--- src/rtl/pipe_ctrl_unit_pkg.sv ---
// Shared encodings for the RV32IM control unit: opcodes, ALU operations,
// operand/result selects and the decoded control bundle.
package ctrl_pkg;

    localparam int ALUOP_W  = 5;
    localparam int GPIO_MAX = 16;
    localparam int CNT_W    = 8;

    localparam logic [6:0] OP_R   = 7'b0110011;
    localparam logic [6:0] OP_I   = 7'b0010011;
    localparam logic [6:0] OP_LUI = 7'b0110111;
    localparam logic [6:0] OP_SYS = 7'b1110011;

    localparam logic [6:0] F7_BASE   = 7'b0000000;
    localparam logic [6:0] F7_ALT    = 7'b0100000;
    localparam logic [6:0] F7_MULDIV = 7'b0000001;
    localparam logic [2:0] F3_CSRRW  = 3'b001;

    localparam logic [1:0] SRC_RS2   = 2'b00;
    localparam logic [1:0] SRC_IMM12 = 2'b01;
    localparam logic [1:0] SRC_IMM20 = 2'b10;

    localparam logic [1:0] SEL_NONE  = 2'b00;
    localparam logic [1:0] SEL_IMM20 = 2'b01;
    localparam logic [1:0] SEL_ALU   = 2'b10;
    localparam logic [1:0] SEL_GPIO  = 2'b11;

    // Code 0 is reserved so a bubble drives an inert ALU operation.
    typedef enum logic [ALUOP_W-1:0] {
        ALU_NOP = '0,
        ALU_ADD, ALU_SUB, ALU_XOR, ALU_OR, ALU_AND,
        ALU_SLL, ALU_SRL, ALU_SRA, ALU_SLT, ALU_SLTU,
        ALU_MUL, ALU_MULH, ALU_MULHSU, ALU_MULHU,
        ALU_DIV, ALU_DIVU, ALU_REM, ALU_REMU,
        ALU_PASS
    } aluop_e;

    typedef struct packed {
        logic                regwrite;
        logic [1:0]          alusrc;
        logic [1:0]          regsel;
        aluop_e              aluop;
        logic [GPIO_MAX-1:0] gpio_we;
        logic [3:0]          gpio_rsel;
        logic                illegal;
        logic                is_div;
    } ctrl_bundle_t;

    typedef enum logic {
        ST_IDLE,
        ST_DIV_WAIT
    } state_e;

    function automatic ctrl_bundle_t illegal_bundle();
        ctrl_bundle_t b;
        b         = '0;
        b.illegal = 1'b1;
        return b;
    endfunction

endpackage

--- src/rtl/pipe_ctrl_unit_decode.sv ---
// Combinational instruction decoder producing the control bundle.
// M-extension encodings are decoded only when CTRL_MEXT_EN is defined.
module ctrl_decode
    import ctrl_pkg::*;
#(
    parameter int          NUM_GPIO      = 2,
    parameter logic [11:0] GPIO_OUT_BASE = 12'hF00,
    parameter logic [11:0] GPIO_IN_BASE  = 12'hF10
) (
    input  logic         instr_valid,
    input  logic [6:0]   op,
    input  logic [2:0]   funct3,
    input  logic [6:0]   funct7,
    input  logic [11:0]  imm12,
    output ctrl_bundle_t ctrl
);

    logic [11:0] out_off;
    logic [11:0] in_off;
    logic        out_hit;
    logic        in_hit;

    // Addresses below a base wrap to large offsets, so one compare bounds both ends.
    assign out_off = imm12 - GPIO_OUT_BASE;
    assign in_off  = imm12 - GPIO_IN_BASE;
    assign out_hit = (out_off < 12'(NUM_GPIO));
    assign in_hit  = (in_off < 12'(NUM_GPIO));

    always_comb begin
        ctrl = '0;
        if (instr_valid) begin
            case (op)
                OP_R: begin
                    ctrl.regwrite = 1'b1;
                    ctrl.alusrc   = SRC_RS2;
                    ctrl.regsel   = SEL_ALU;
                    case (funct7)
                        F7_BASE: begin
                            case (funct3)
                                3'b000:  ctrl.aluop = ALU_ADD;
                                3'b001:  ctrl.aluop = ALU_SLL;
                                3'b010:  ctrl.aluop = ALU_SLT;
                                3'b011:  ctrl.aluop = ALU_SLTU;
                                3'b100:  ctrl.aluop = ALU_XOR;
                                3'b101:  ctrl.aluop = ALU_SRL;
                                3'b110:  ctrl.aluop = ALU_OR;
                                default: ctrl.aluop = ALU_AND;
                            endcase
                        end
                        F7_ALT: begin
                            case (funct3)
                                3'b000:  ctrl.aluop = ALU_SUB;
                                3'b101:  ctrl.aluop = ALU_SRA;
                                default: ctrl = illegal_bundle();
                            endcase
                        end
`ifdef CTRL_MEXT_EN
                        F7_MULDIV: begin
                            ctrl.is_div = funct3[2];
                            case (funct3)
                                3'b000:  ctrl.aluop = ALU_MUL;
                                3'b001:  ctrl.aluop = ALU_MULH;
                                3'b010:  ctrl.aluop = ALU_MULHSU;
                                3'b011:  ctrl.aluop = ALU_MULHU;
                                3'b100:  ctrl.aluop = ALU_DIV;
                                3'b101:  ctrl.aluop = ALU_DIVU;
                                3'b110:  ctrl.aluop = ALU_REM;
                                default: ctrl.aluop = ALU_REMU;
                            endcase
                        end
`endif
                        default: ctrl = illegal_bundle();
                    endcase
                end
                OP_I: begin
                    ctrl.regwrite = 1'b1;
                    ctrl.alusrc   = SRC_IMM12;
                    ctrl.regsel   = SEL_ALU;
                    case (funct3)
                        3'b000:  ctrl.aluop = ALU_ADD;
                        3'b001:  ctrl.aluop = ALU_SLL;
                        3'b010:  ctrl.aluop = ALU_SLT;
                        3'b011:  ctrl.aluop = ALU_SLTU;
                        3'b100:  ctrl.aluop = ALU_XOR;
                        3'b101:  ctrl.aluop = funct7[5] ? ALU_SRA : ALU_SRL;
                        3'b110:  ctrl.aluop = ALU_OR;
                        default: ctrl.aluop = ALU_AND;
                    endcase
                end
                OP_LUI: begin
                    ctrl.regwrite = 1'b1;
                    ctrl.alusrc   = SRC_IMM20;
                    ctrl.regsel   = SEL_IMM20;
                    ctrl.aluop    = ALU_PASS;
                end
                OP_SYS: begin
                    if (funct3 == F3_CSRRW && out_hit) begin
                        ctrl.gpio_we = {{(GPIO_MAX-1){1'b0}}, 1'b1} << out_off[3:0];
                    end else if (funct3 == F3_CSRRW && in_hit) begin
                        ctrl.regwrite  = 1'b1;
                        ctrl.regsel    = SEL_GPIO;
                        ctrl.gpio_rsel = in_off[3:0];
                    end else begin
                        ctrl = illegal_bundle();
                    end
                end
                default: ctrl = illegal_bundle();
            endcase
        end
    end

endmodule

--- src/rtl/pipe_ctrl_unit.sv ---
// EX-stage control registers and the fixed-latency DIV/REM sequencer.
// The sequencer exists only when CTRL_MEXT_EN is defined.
module pipe_ctrl_unit
    import ctrl_pkg::*;
#(
    parameter int          NUM_GPIO      = 2,
    parameter logic [11:0] GPIO_OUT_BASE = 12'hF00,
    parameter logic [11:0] GPIO_IN_BASE  = 12'hF10,
    parameter int          DIV_CYCLES    = 34,
    parameter int          ALUOP_W       = 5
) (
    input  logic                clk,
    input  logic                rst,
    input  logic                instr_valid,
    input  logic [6:0]          op,
    input  logic [2:0]          funct3,
    input  logic [6:0]          funct7,
    input  logic [11:0]         imm12,
    output logic                regwrite_EX,
    output logic [1:0]          alusrc_EX,
    output logic [1:0]          regsel_EX,
    output logic [ALUOP_W-1:0]  aluop_EX,
    output logic [NUM_GPIO-1:0] gpio_we_EX,
    output logic [3:0]          gpio_rsel_EX,
    output logic                div_start,
    output logic                stall_FE,
    output logic                illegal_EX
);

    ctrl_bundle_t dec;

    logic                regwrite_d;
    logic [1:0]          alusrc_d;
    logic [1:0]          regsel_d;
    logic [ALUOP_W-1:0]  aluop_d;
    logic [NUM_GPIO-1:0] gpio_we_d;
    logic [3:0]          gpio_rsel_d;
    logic                illegal_d;
    logic                unused_ok;

    ctrl_decode #(
        .NUM_GPIO      (NUM_GPIO),
        .GPIO_OUT_BASE (GPIO_OUT_BASE),
        .GPIO_IN_BASE  (GPIO_IN_BASE)
    ) u_decode (
        .instr_valid (instr_valid),
        .op          (op),
        .funct3      (funct3),
        .funct7      (funct7),
        .imm12       (imm12),
        .ctrl        (dec)
    );

    assign unused_ok = ^{dec.gpio_we, dec.is_div};

`ifdef CTRL_MEXT_EN
    state_e           state;
    state_e           state_nxt;
    logic [CNT_W-1:0] cnt;
    logic [CNT_W-1:0] cnt_nxt;
    logic             div_start_d;

    always_comb begin
        state_nxt   = state;
        cnt_nxt     = cnt;
        regwrite_d  = 1'b0;
        div_start_d = 1'b0;
        alusrc_d    = alusrc_EX;
        regsel_d    = regsel_EX;
        aluop_d     = aluop_EX;
        gpio_we_d   = gpio_we_EX;
        gpio_rsel_d = gpio_rsel_EX;
        illegal_d   = illegal_EX;
        case (state)
            ST_IDLE: begin
                regwrite_d  = dec.regwrite & ~dec.is_div;
                alusrc_d    = dec.alusrc;
                regsel_d    = dec.regsel;
                aluop_d     = ALUOP_W'(dec.aluop);
                gpio_we_d   = dec.gpio_we[NUM_GPIO-1:0];
                gpio_rsel_d = dec.gpio_rsel;
                illegal_d   = dec.illegal;
                div_start_d = dec.is_div;
                if (dec.is_div) begin
                    state_nxt = ST_DIV_WAIT;
                    cnt_nxt   = CNT_W'(DIV_CYCLES - 1);
                end
            end
            ST_DIV_WAIT: begin
                // Decode output is ignored here; the front end is holding the next instruction.
                cnt_nxt = cnt - 1'b1;
                if (cnt == CNT_W'(1)) begin
                    regwrite_d = 1'b1;
                    state_nxt  = ST_IDLE;
                    cnt_nxt    = '0;
                end
            end
            default: begin
                state_nxt = ST_IDLE;
                cnt_nxt   = '0;
            end
        endcase
    end

    always_ff @(posedge clk or posedge rst) begin
        if (rst) begin
            state     <= ST_IDLE;
            cnt       <= '0;
            div_start <= 1'b0;
        end else begin
            state     <= state_nxt;
            cnt       <= cnt_nxt;
            div_start <= div_start_d;
        end
    end

    assign stall_FE = (state == ST_DIV_WAIT);
`else
    always_comb begin
        regwrite_d  = dec.regwrite;
        alusrc_d    = dec.alusrc;
        regsel_d    = dec.regsel;
        aluop_d     = ALUOP_W'(dec.aluop);
        gpio_we_d   = dec.gpio_we[NUM_GPIO-1:0];
        gpio_rsel_d = dec.gpio_rsel;
        illegal_d   = dec.illegal;
    end

    assign div_start = 1'b0;
    assign stall_FE  = 1'b0;
`endif

    // Decode -> EX boundary
    always_ff @(posedge clk or posedge rst) begin
        if (rst) begin
            regwrite_EX  <= 1'b0;
            alusrc_EX    <= '0;
            regsel_EX    <= '0;
            aluop_EX     <= '0;
            gpio_we_EX   <= '0;
            gpio_rsel_EX <= '0;
            illegal_EX   <= 1'b0;
        end else begin
            regwrite_EX  <= regwrite_d;
            alusrc_EX    <= alusrc_d;
            regsel_EX    <= regsel_d;
            aluop_EX     <= aluop_d;
            gpio_we_EX   <= gpio_we_d;
            gpio_rsel_EX <= gpio_rsel_d;
            illegal_EX   <= illegal_d;
        end
    end

endmodule

--- config.mk ---
export PLATFORM = ihp-sg13g2
export DESIGN_NAME = pipe_ctrl_unit
export DESIGN_NICKNAME = d
export VERILOG_FILES = /design/src/rtl/pipe_ctrl_unit_pkg.sv /design/src/rtl/pipe_ctrl_unit_decode.sv /design/src/rtl/pipe_ctrl_unit.sv
export SDC_FILE = /design/constraint.sdc
export NUM_CORES = 1
export LEC_CHECK = 0
export BUFFER_PORTS_ARGS = -buffer_cell sg13g2_buf_4
export CAP_MARGIN = 30
export CORE_AREA = 18 18 81 84
export DETAILED_ROUTE_END_ITERATION = 16
export DIE_AREA = 0 0 99 102
export PLACE_DENSITY = 0.69
export SYNTH_ARGS = -nofsm -noshare
export SYNTH_HDL_FRONTEND = slang
export SYNTH_SLANG_ARGS = --single-unit
--- constraint.sdc ---
create_clock -name clk -period 2.4 [get_ports clk]
set_input_delay 0.36 -clock clk [delete_from_list [all_inputs] [get_ports clk]]
set_output_delay 0.36 -clock clk [all_outputs]
set_load 0.01 [all_outputs]
# [Yosys cells after proc, flatten, opt, wreduce, memory -nomap -nowiden]
# Cells that the tools add are included.
[word_totals] n_memories=0 ramBits=0 mem_bits_ro=0 register_bits=17 elab_cells=48 out_inout_bits=19 latchBits=0 inputBits=32
[op_classes] n_shift=1 eq_ne=11 div=0 order_cmp=2 mux=19 multipliers=0 bitwise_logic=0 n_reduce_logical=6 addsub=2
[ops] operator="$pmux 22 s3" count=1
[ops] operator="$pmux 22 s2" count=1
[ops] operator="$pmux 10 s4" count=1
[ops] operator="$pmux 5 s7" count=1
[ops] operator="$mux 32" count=1
[ops] operator="$pmux 4 s7" count=1
[ops] operator="$lt 12x2->1 const B" count=2
[ops] operator="$sub 12x12->12 const B" count=2
[ops] operator="$eq 7x6->1 const B" count=3
[ops] operator="$mux 16" count=1
[ops] operator="$pmux 4 s2" count=2
[ops] operator="$shl 1x4->16 const A" count=1
[ops] operator="$mux 10" count=1
[ops] operator="$pmux 5 s2" count=1
[ops] operator="$eq 3x3->1 const B" count=3
[ops] operator="$mux 4" count=2
[ops] operator="$eq 7x5->1 const B" count=1
[ops] operator="$eq 7x7->1 const B" count=1
[ops] operator="$logic_not 7->1" count=1
[ops] operator="$eq 3x2->1 const B" count=2
[ops] operator="$mux 2" count=3
[ops] operator="$mux 6" count=1
[ops] operator="$mux 5" count=1
[ops] operator="$reduce_or 2->1" count=2
[ops] operator="other kinds (4)" count=5

# [Logic depth before layout (Yosys ltp)]
# Gate-level depths: netlist of the first run.
[depth] word_depth=7 ltp_mapped=6 depth_no_buf=5

# [Cells and area by module]
# Synthesis of the first run repeated with hierarchy kept, for this count alone.
[unflattened] cells_unflattened=128 hier_area_um2=1863.4
[by_module_without_submodules] mod="ctrl_decode" seq_area_each_um2=0.0 area_each_um2=1001.5 n_inst=1 cells_each=107
[by_module_without_submodules] mod="pipe_ctrl_unit" seq_area_each_um2=832.8 area_each_um2=861.8 n_inst=1 cells_each=21

# [Worst setup path before layout of the first run]
# Ideal clock, no wire load.
[synth_timing] kind="input to register" from="in funct3[0]" to="reg gpio_we_EX[0]" setup_time_ns=0.118 n_path_buf=1 arrival_time_ns=1.111 t_required_ns=2.282 slack_ns=1.172 stages=6 cell_sequence="buf_16 > nor2b_2 > nand4_1 > nor4_2 > nor2b_2 > nor2b_2"
[synth_lines] item="start: declaration" line="pipe_ctrl_unit.sv:16" source="input logic [2:0] funct3,"
[synth_lines] item="end signal: assignment" line="pipe_ctrl_unit.sv:148" source="gpio_we_EX <= gpio_we_d;"
[synth_lines] item="end: declaration" line="pipe_ctrl_unit.sv:23" source="output logic [NUM_GPIO-1:0] gpio_we_EX,"

==> results of run 1 <==
-- state kept, by name (all words and copies together), names as in the netlist --
signal        count
gpio_we_EX        2
illegal_EX        1
regsel_EX         2
aluop_EX          5
gpio_rsel_EX      1
alusrc_EX         1
regwrite_EX       1
-- path summary, 6_finish.rpt --
kind,start,slack (ns),endpoint,cells after the start
max,funct3[0],1.19,gpio_we_EX[0]$_DFF_PP0_,6
min,imm12[0],0.32,gpio_we_EX[0]$_DFF_PP0_,2
max in group asynchronous,rst,1.64,aluop_EX[4]$_DFF_PP0_,3
min in group asynchronous,rst,0.50,aluop_EX[0]$_DFF_PP0_,2
-- cells in the mapped netlist (3+ instances only) --
cell / n
nand2_1: 4
a21o_1: 3
buf_1: 9
a21oi_1: 7
nand4_1: 6
inv_1: 10
nand3_1: 3
nor2_1: 4
nor2b_1: 6
dfrbpq_1: 13
nor2b_2: 3
o21ai_1: 9
-- worst max-delay path, cell delays in order --
cell     delay (ns)
buf_4          0.08
nor2b_2        0.12
nand4_1        0.19
nor4_2         0.25
nor2b_2        0.17
nor2b_2        0.10
-- power by group --
part	switching [uW]	internal, uW	total, uW
registers	0.331	291	292
logic	27.0	35.3	62.3
clock network	38.5	26.3	64.9
-- logic make-up after synthesis --
group / count (synthesis) / synth area share (%)
compound gates: 21 / 14.2
flops: 13 / 43.3
buf+inv: 20 / 11.2
simple gates: 42 / 29.8
xor+xnor: 1 / 0.986
other cells: 1 / 0.493
-- through the flow --
stage | utilization (%) | instances | setup slack, ns
6_report | 52.7 | 146 | 1.19
3_5_place_dp | 51.9 | 142 | 1.01
4_1_cts | 52.7 | 146 | 1.18
3_3_place_gp | 51.9 | 142 | 1.03
2_1_floorplan | - | 102 | 1.17
5_1_grt | 52.7 | 146 | 1.11
-- layout make-up --
type                            count  area, sq um  share of cell area (%)
Tie cell                            5         36.3                    1.72
Clock buffer                        3         27.2                    1.29
Timing Repair Buffer               50          689                    32.6
Clock inverter                      1         5.44                   0.258
Inverter                           10         54.4                    2.58
Sequential cell                    13          637                    30.2
Multi-Input combinational cell     64          662                    31.4
-- routing by layer --
metal / track usage (%) / vias to the layer above / wire [um]
Metal1: - / 437 / -
Metal2: 12.6 / 329 / 1850
Metal3: 7.66 / 12 / 1590
Metal4: 0 / 0 / 49
Metal5: 0 / - / 0
==> impl_summary.md, run 1 <==
Clock network
The number of instances resized during post-cts repair is 0. Clock tree synthesis inserted a total of 3 buffers. The number of buffers inserted by hold repair at cts is 0. The longest clock path from root to sink contains 2 buffers. After clock tree synthesis, the setup repair step added 0 buffers. The cell chosen for the clock root is buf_2. The clock input transition at the sequential cells of the worst setup and hold paths is ~0.060 ns. The TritonCTS clock tree is done. The TritonCTS sink count is 13.

The count of H-tree levels built during CTS is 1.

Logic synthesis
The commonest register cell after synthesis is dfrbpq_1. The sequential-to-total area share from yosys stat is a little over two fifths. The number of different library cells used by synthesis comes to 28. Counting every instance in the synthesized netlist gives between 90 and 100.

The per-instance average area after synthesis is 15.0 sq um. In this run the cell area of the synthesized design comes to about 1500 sq um. By area the synthesized netlist is led by dfrbpq_1 43%, o21ai_1 5.5%, buf_1 4.4%. The fraction of post-synthesis cell area in the top cell type by area is between 40% and 50%. For this run, the number of Yosys warnings is 1.

Of all cell types, the one taking the most synthesized area is dfrbpq_1. The synthesized design contains 13 register bits.

Setup path
STA classifies the critical path startpoint as a primary input. The data arrival time at the worst-slack endpoint is between 1 and 1.5 ns. By startpoint and endpoint, the worst setup path is classified as in -> reg. The data required time at the worst endpoint is 2.45 ns.

The critical path capture point type is a flop. Along the worst path, the maximum fanout reaches 6.

Layout
The total of fill cells in the finished design is between 200 and 250. Cells with a size suffix above 1 make up a little over a third of the layout. The layout overhead on the synthesized area is 43.5%. After the last flow step, the layout net total stands at between 150 and 200.

The number of diodes added for antenna fixing is 0. After routing the design area is 2110 sq um. The library cell used most frequently in the layout, excluding fill and tap cells, is buf_4.

The library cells used most frequently in the layout, excluding fill and tap cells, are 45 x buf_4, 13 x dfrbpq_1, 11 x inv_1, 9 x o21ai_1, 7 x a21oi_1.

Timing
The number of failing hold endpoints at the final stage is 0. The final critical-path share of the clock period is 50.4%. The headroom to the max-slew limit is 89.5%. The timing-limited maximum frequency is 0.826 GHz. The number of max-fanout violations in the final report is 0. For the pin with the worst max-slew slack, the measured transition is 0.264 ns. The setup TNS is 0 ns. The final-layout worst hold slack is 0.319 ns. The max-slew violation count was 0. Setup repair after global routing left no endpoint under its margin.

The routed design could run at a clock period as short as 1.21 ns. The setup-violating endpoint count in the final report is 0.

Routing
Dividing the detail-routed via count by the number of cells gives 5.33. Dividing the detail-routed wire length by the instance count gives 23.9 um. Before antenna repair, the detailed router went through 4 iterations. The number of design-rule violations left by the first detailed-router iteration is 38. For this block, the routed nets add up to 3.49 mm of wire.

The post-route antenna net violation count is 0. The post-detailed-route DRC marker count is 0. The via count is a little under 800.

Floorplan
The total area inside the core boundary comes to between 4000 and 5000 sq um. During I/O placement, the number of pins put on the boundary was between 50 and 60. The number of well taps is 0. The total number of placement rows is 17. The die covers roughly 10000 sq um.

Once the floorplan was initialized, standard cells occupied a little under two fifths of the core. The die outline width is between 90 and 100 um. The die is slightly above 100 um tall.

Power
Summed over all cells, the static leakage comes to between 0.1 and 0.15 uW. The power density of the placed cells is slightly below 200 nW/um^2. The completed layout was analyzed and its total power is roughly 420 uW. The largest vdd supply drop is between 600 and 700 uV.

Global route
Entering global routing, the biggest net connects 9 pins. The first-pass GRT wire length is about 5.6 mm. For this run the aggregate overflow at the end of global routing stands at 0.

For this run, the total global-route usage over all layers was measured as under 10%. The via count of the first global-routing pass is 870. The number of antenna violations at the first check in global routing is 0.

Place
The final weighted congestion in routability-driven placement is approximately 0.55. Detailed placement ended at an HPWL of about 3.1 mm. The count of port buffers added during placement is 45. The placed standard-cell area is between 2000 and 2500 sq um.

Worst hold path
The tightest min-delay check is of the in -> reg type.

Flow run
The max-cap check violation count is 0.

Status
The run finished with clean final reports.
Power figures use the tool's default switching activity.
==> run 2: changes to the inputs <==
Settings changed: PLACE_DENSITY 0.69 to 0.72.
Clock period 2.4 ns to 1 ns, I/O delays scaled along.
==> run 2 against run 1 <==
Compared with the run above:
- worst setup slack got worse by 1.1 ns
- total power is 140% higher
- combinational power grew to 2.6 times the previous value
- clock power is 140% higher
- final area up 7.0%
- global-route usage is 0.23 points higher
- utilization up 3.7 points
- non-clock buffer count grew 20
- critical path type unchanged
- largest cell class unchanged
- highest routed layer unchanged
==> impl_summary.md, run 2 (same netlist as run 1, synthesis figures left out) <==
Routing
In the routed layout, each cell is associated on average with a via count of 5.30. For this block, the initial DRC count from the detailed router was 51. The via count is slightly below 900. The pre-antenna-repair detailed-routing pass consisted of 4 iterations. The Metal3 wire length is about 1.7 mm. The detail route stage leaves a number of antenna-violating nets equal to 0. Dividing the detail-routed wire length by the instance count gives about 22 um. The Metal2 layer wirelength in the final routing is about 1.8 mm. For this block, the routed nets add up to roughly 3.7 mm of wire. The post-detailed-route DRC marker count is 0. The wire length on Metal4 is 117 um.

Layout
The top cell types in the final layout, fill and taps aside, are 45 x buf_4, 24 x buf_1, 13 x dfrbpq_1, 11 x inv_1, 9 x o21ai_1. The register with the most flip-flops is aluop_EX. The most frequent standard cell in the layout excluding fill and tap cells is buf_4. The largest registers in the layout are aluop_EX: 5 flops, gpio_we_EX: 2 flops, regsel_EX: 2 flops. The flip-flop count of the largest register after layout is 5. The number of antenna diodes in the final layout is 0. The share of layout cells above drive strength 1 is a little under a third. In the final design database the tool counted approximately 200 nets. The layout overhead on the synthesized area is 53.5%.

The finished layout holds about 170 standard cells, fillers aside.

Place
The post-DP HPWL is approximately 3.3 mm. The number of placed instances, taps included, is around 160. The count of port buffers added during placement is 45. The final weighted congestion in routability-driven placement is roughly 0.56.

The worst slack at placement is -0.0803 ns.

Setup path
The path type of the worst setup path is in -> reg. The critical path capture point type is a flop. STA classifies the critical path startpoint as a primary input.

Among all stages on the critical path, the largest delay is contributed by or4_1. The data required time at the worst endpoint is 1.04 ns. In this run the number of cells on the critical path is 6. The delay of the slowest cell on the worst path is roughly 0.21 ns. Walking the worst path, the cells encountered are buf_4, or4_1, or3_1, o21ai_1, nand4_1, a21oi_1. STA puts the critical path data arrival time at 0.94 ns. The number of buffers and inverters on the critical path is 1. In this run the worst path has a maximum fanout of 2. Among cell families on the critical path, the largest total delay comes from simple AND/OR/NAND/NOR gates.

Power
The internal power contribution is 854 uW. Power spread over the standard cell area amounts to around 450 nW/um^2. After layout, the design draws a total of roughly 1000 uW. VDD sags by at most 749 uV.

In this run switching power makes up between 15 and 20% of total power. The leakage component of the power is ~0.13 uW. In this run, flip-flops and latches consume approximately 70% of the power. The clock network accounts for about 15% of the total power. In this run, the combinational gates consume ~16% of the power. The analysis attributes to net switching a power of 164 uW.

Clock network
The number of clock buffers added by TritonCTS is 3. The tree is rooted in a buf_2. After clock tree synthesis, the repair step resized 0 gates. For this design, the sink count on the clock tree is 13. After clock tree synthesis, the clock-pin slew on the worst setup and hold paths is 0.07 ns. The number of hold buffers added after CTS was 0.

TritonCTS built the clock tree. In this run the post-CTS setup repair buffer count came out at 0. The count of H-tree levels built during CTS is 1. The number of buffers between clock root and the deepest sink is 2.

Flow run
The max-cap check violation count is 0.

Floorplan
The die is about 100 um wide. The flow inserted 0 tap cells. Pin placement for this block handled between 50 and 60 I/O pins. The die covers around 10000 sq um.

Measured along the y axis, the die boundary spans around 100 um. For this configuration, the core starts out at a cell density of 36.7%. Row generation in the floorplan step produced 17 rows.

The core area is approximately 4000 sq um.

Timing
The number of max-fanout violations in the final report was 0. Setup repair after global routing left no endpoint under its margin. The max-slew violation count was 0. The worst path needs 0.903 ns of the cycle, external delays included. Across all hold checks on the routed design, the worst slack comes to 0.104 ns. Setup violations remaining at the end of the flow were counted as 0. The headroom to the max-slew limit is 91.8%. The final critical-path share of the clock period is 90.3%. Static timing analysis puts the maximum clock frequency at around 1.1 GHz. At the pin with the least slew margin, the transition time is around 0.2 ns.

The number of failing hold endpoints at the final stage was 0. The post-route worst setup slack is 0.0966 ns.

Worst hold path
In this run the most critical hold path is launched from imm12[0]. Counting instances, the worst hold path has a depth of 2. The kind of path behind the tightest hold check is in -> reg. The path with the worst hold slack has its endpoint at gpio_we_EX[0]$_DFF_PP0_.

Status
The flow ran to the end, and the final reports show no timing, DRC or antenna violations.

Global route
Entering global routing, the biggest net connects 9 pins. The via count of the first global-routing pass is between 800 and 900. Global routing finished with a remaining overflow of 0.

The first-pass GRT wire length is 5.81 mm. The total track usage is a little over 5%. The number of antenna violations at the first check in global routing is 0.
[run 2: cell count changes in the layout (fill, tap and decap cells not counted), sizes merged]
cell	delta
buf	+20
[run 2: routing by layer]
layer   vias up  global-route usage (%)  part of all wire, %
Metal5        -                       0                    0
Metal4        0                  0.0940                  3.2
Metal3       28                    7.84                   47
Metal2      376                    13.4                   50
Metal1      475                       -                    -
[run 2: worst max-delay path by stage]
stage | endpoint | from | slack, ns
finish | aluop_EX[0]$_DFF_PP0_ | funct7[2] | 0.1
global route | regwrite_EX$_DFF_PP0_ | op[1] | 0.01
CTS | aluop_EX[0]$_DFF_PP0_ | funct7[2] | 0.09
detailed placement | aluop_EX[0]$_DFF_PP0_ | funct7[2] | -0.08
global placement | regwrite_EX$_DFF_PP0_ | op[1] | -0.07
floorplan | gpio_we_EX[0]$_DFF_PP0_ | imm12[3] | 0.02
[run 2: cell type report]
class	instances	area, sq um
repair buffers	70	836
multi-input cells	64	662
clock inverters	1	5.44
inverters	10	54.4
flip-flops and latches	13	637
clock buffers	3	27.2
tie cells	5	36.3
fillers	229	1750
[run 2: through the flow]
stage / cell area, sq um / utilization (%) / TNS [ns]
floorplan: 1500 / - / 0
detailed placement: 2230 / 55.5 / -0.612
global placement: 2230 / 55.5 / -0.425
CTS: 2260 / 56.3 / 0
global route: 2260 / 56.3 / 0
finish: 2260 / 56.3 / 0
[run 2: power groups by stage]
stage	Sequential, uW	Clock, uW	Combinational, uW
after floorplan	714	0	66.0
after global placement	714	0	154
after detailed placement	714	0	159
after CTS	700	160	160
after global routing	698	181	175
final	700	157	161
==> run 3: changes to the inputs <==
Settings changed: CELL_PAD_IN_SITES_DETAIL_PLACEMENT from default to 1, CELL_PAD_IN_SITES_GLOBAL_PLACEMENT from default to 2, CORE_AREA 18 18 81 84 to default, CORE_UTILIZATION from default to 23, DIE_AREA 0 0 99 102 to default, PLACE_DENSITY 0.72 to default, PLACE_DENSITY_LB_ADDON from default to 0.1.
==> run 3 against run 2 <==
Compared with the run above:
- sequential share of layout area decreased by 0.58 points
- count of clock-buffer cells in the layout is the same
- die area up 31%
- cell count unchanged
- non-clock buffer count stayed put
- via count down 1.1%
- sequential cell count is the same
- first-iteration DRC count fell by 49%
- routed wire length is 8.2% higher
- highest routed layer unchanged
- final area up 2.1%
==> impl_summary.md, run 3 (same netlist as run 1, synthesis figures left out) <==
Status
The flow ran to the end, and the final reports show no timing, DRC or antenna violations.

Setup path
The worst setup path is captured at a flop. In this run the worst path has a maximum fanout of 3. The kind of start point of the critical path is a primary input. By startpoint and endpoint, the worst setup path is classified as in -> reg. At the worst endpoint, the required time is ~1.1 ns.

The data arrival time at the worst-slack endpoint is approximately 1 ns.

Routing
The wire length on Metal4 is around 9 um. The post-detailed-route DRC marker count is 0. The average via count per standard cell is around 5.2. In this run the remaining antenna-violating nets after routing total 0.

The total detailed-routing wirelength is 3.98 mm. The routed layout has roughly 870 vias. Dividing the detail-routed wire length by the instance count gives 24.0 um. The Metal3 wire length is about 1.8 mm.

The pre-antenna-repair detailed-routing pass consisted of 4 iterations. The first routing iteration left 26 violations. The Metal2 layer wirelength in the final routing is 2.15 mm.

Layout
Cells with a size suffix above 1 make up roughly a third of the layout. The number of diodes added for antenna fixing is 0. The layout overhead on the synthesized area is 56.7%.

The library cell used most frequently in the layout, excluding fill and tap cells, is buf_4. The final instance count without filler cells is between 150 and 200. The largest registers in the layout are aluop_EX: 5 flops, gpio_we_EX: 2 flops, regsel_EX: 2 flops. Counting flops per register, the top entry is aluop_EX. In the final design database the tool counted 199 nets. The flip-flop count of the largest register after layout is 5.

In the layout the commonest cells are 47 x buf_4, 20 x buf_1, 13 x dfrbpq_1, 11 x inv_1, 9 x o21ai_1.

Floorplan
For this design the top-level I/O count stands at slightly above 50. The number of well taps is 0. The total number of placement rows is 20. The core area is around 6000 sq um. The floorplan step defined a die boundary enclosing 13200 sq um. Measured along the y axis, the die boundary spans 115 um. The die outline width is 115 um. Once the floorplan was initialized, standard cells occupied about 24% of the core.

Timing
For the pin with the worst max-slew slack, the measured transition is about 0.16 ns. The final critical-path share of the clock period is around 96%. The timing-limited maximum frequency is 1.05 GHz. The time the final worst path needs with I/O delays and setup is between 0.9 and 1 ns. The headroom to the max-slew limit is between 90% and 100%. The setup-violating endpoint count in the final report is 0.

The number of max-fanout violations in the final report was 0. The max-slew violation count is 0. Adding up every negative setup slack in the final design gives 0 ns. The number of failing hold endpoints at the final stage is 0.

Setup repair after global routing could not meet its margin everywhere.

Clock network
The number of buffers between clock root and the deepest sink is 2. Counting the buffers created by CTS gives 3. The TritonCTS clock tree is done. In this run the number of H-tree levels came out at 1. The clock input transition at the sequential cells of the worst setup and hold paths is 0.04 ns. The TritonCTS sink count is 13. The cell chosen for the clock root is buf_4. The number of buffers inserted by hold repair at cts is 0.

Power
The power density of the placed cells is 468 nW/um^2. The worst-case IR drop observed on VDD is roughly 3100 uV. The analysis attributes to cell leakage a power of 0.233 uW.

Place
The HPWL after detailed placement is about 3.5 mm. Port buffering added 45 buffers. Counting tap cells, the placed design contains a total of 160 instances. The final weighted congestion in routability-driven placement is 0.513.

Global route
Global routing finished with a remaining overflow of 0. The largest net degree at the start of global routing is 9. The first-pass GRT wire length is around 6 mm. The via count of the first global-routing pass came to about 1000.

Global routing consumed, over all layers together, 4.22% of the routing resources. The number of antenna violations at the first check in global routing is 0.

Flow run
The tool flagged a number of max-cap violations equal to 0.

Worst hold path
The min-delay analysis places its worst path in the category in -> reg. The capture endpoint of the worst hold path is gpio_we_EX[0]$_DFF_PP0_. The launch instance of the worst min-delay path is imm12[0]. The hold path depth is 2.
## run 3: cell types whose count changed in the layout (fill, tap and decap cells not counted)
cell,before,now
buf_4,45,47
buf_8,0,2
buf_1,24,20
## run 3: layout make-up
class,instances,area (sq um)
Tie cell,5,36.3
Clock inverter,1,5.44
Inverter,10,54.4
Timing Repair Buffer,70,867
Fill cell,439,3720
Multi-Input combinational cell,64,662
Sequential cell,13,637
Clock buffer,3,43.5
## run 3: through the flow
stage | cell area [sq um] | setup slack (ns) | utilization [%] | power [uW] | hold WS (ns)
after floorplan | 1500 | 0.0175 | - | 780 | 0.200
after global placement | 2220 | -0.0934 | 36.9 | 872 | 0.281
after detailed placement | 2220 | -0.134 | 36.9 | 875 | 0.285
after CTS | 2270 | 0.0460 | 37.7 | 1080 | 0.102
after global routing | 2310 | -0.00396 | 38.3 | 1120 | 0.104
final | 2310 | 0.0438 | 38.3 | 1080 | 0.104
## run 3: routing by layer
layer / GRT usage [%] / vias up / share of wire [%]
Metal1: - / 477 / -
Metal2: 10.4 / 386 / 54
Metal3: 6.83 / 6 / 46
Metal4: 0 / 0 / 0.23
Metal5: 0 / - / 0
## run 3: how the worst max path moves through the flow
stage / start / end / slack, ns / cells after the start
finish: funct7[2] / aluop_EX[2]$_DFF_PP0_ / 0.04 / 6
floorplan: imm12[3] / gpio_we_EX[0]$_DFF_PP0_ / 0.02 / 5
CTS: imm12[3] / gpio_we_EX[0]$_DFF_PP0_ / 0.05 / 6
global route: funct7[2] / aluop_EX[0]$_DFF_PP0_ / -0.004 / 6
detailed placement: imm12[3] / gpio_we_EX[0]$_DFF_PP0_ / -0.13 / 6
global placement: imm12[3] / gpio_rsel_EX[0]$_DFF_PP0_ / -0.09 / 6
## run 3: repair_timing
action                                 CTS  global route
gates resized for setup                  0             2
setup endpoints to repair                0             4
setup buffers                            0             2
endpoints found under the hold margin    0             0
## run 3: critical path, cell delays in order
cell and delay (ns):
buf_8 0.06, or4_1 0.22, or3_1 0.16, o21ai_1 0.17, buf_1 0.11, and4_1 0.14
## run 3: power by group
part	internal, uW	switching (uW)
Sequential	704	0.732
Combinational	95.8	69.9
Clock	113	96.5
Total	913	167
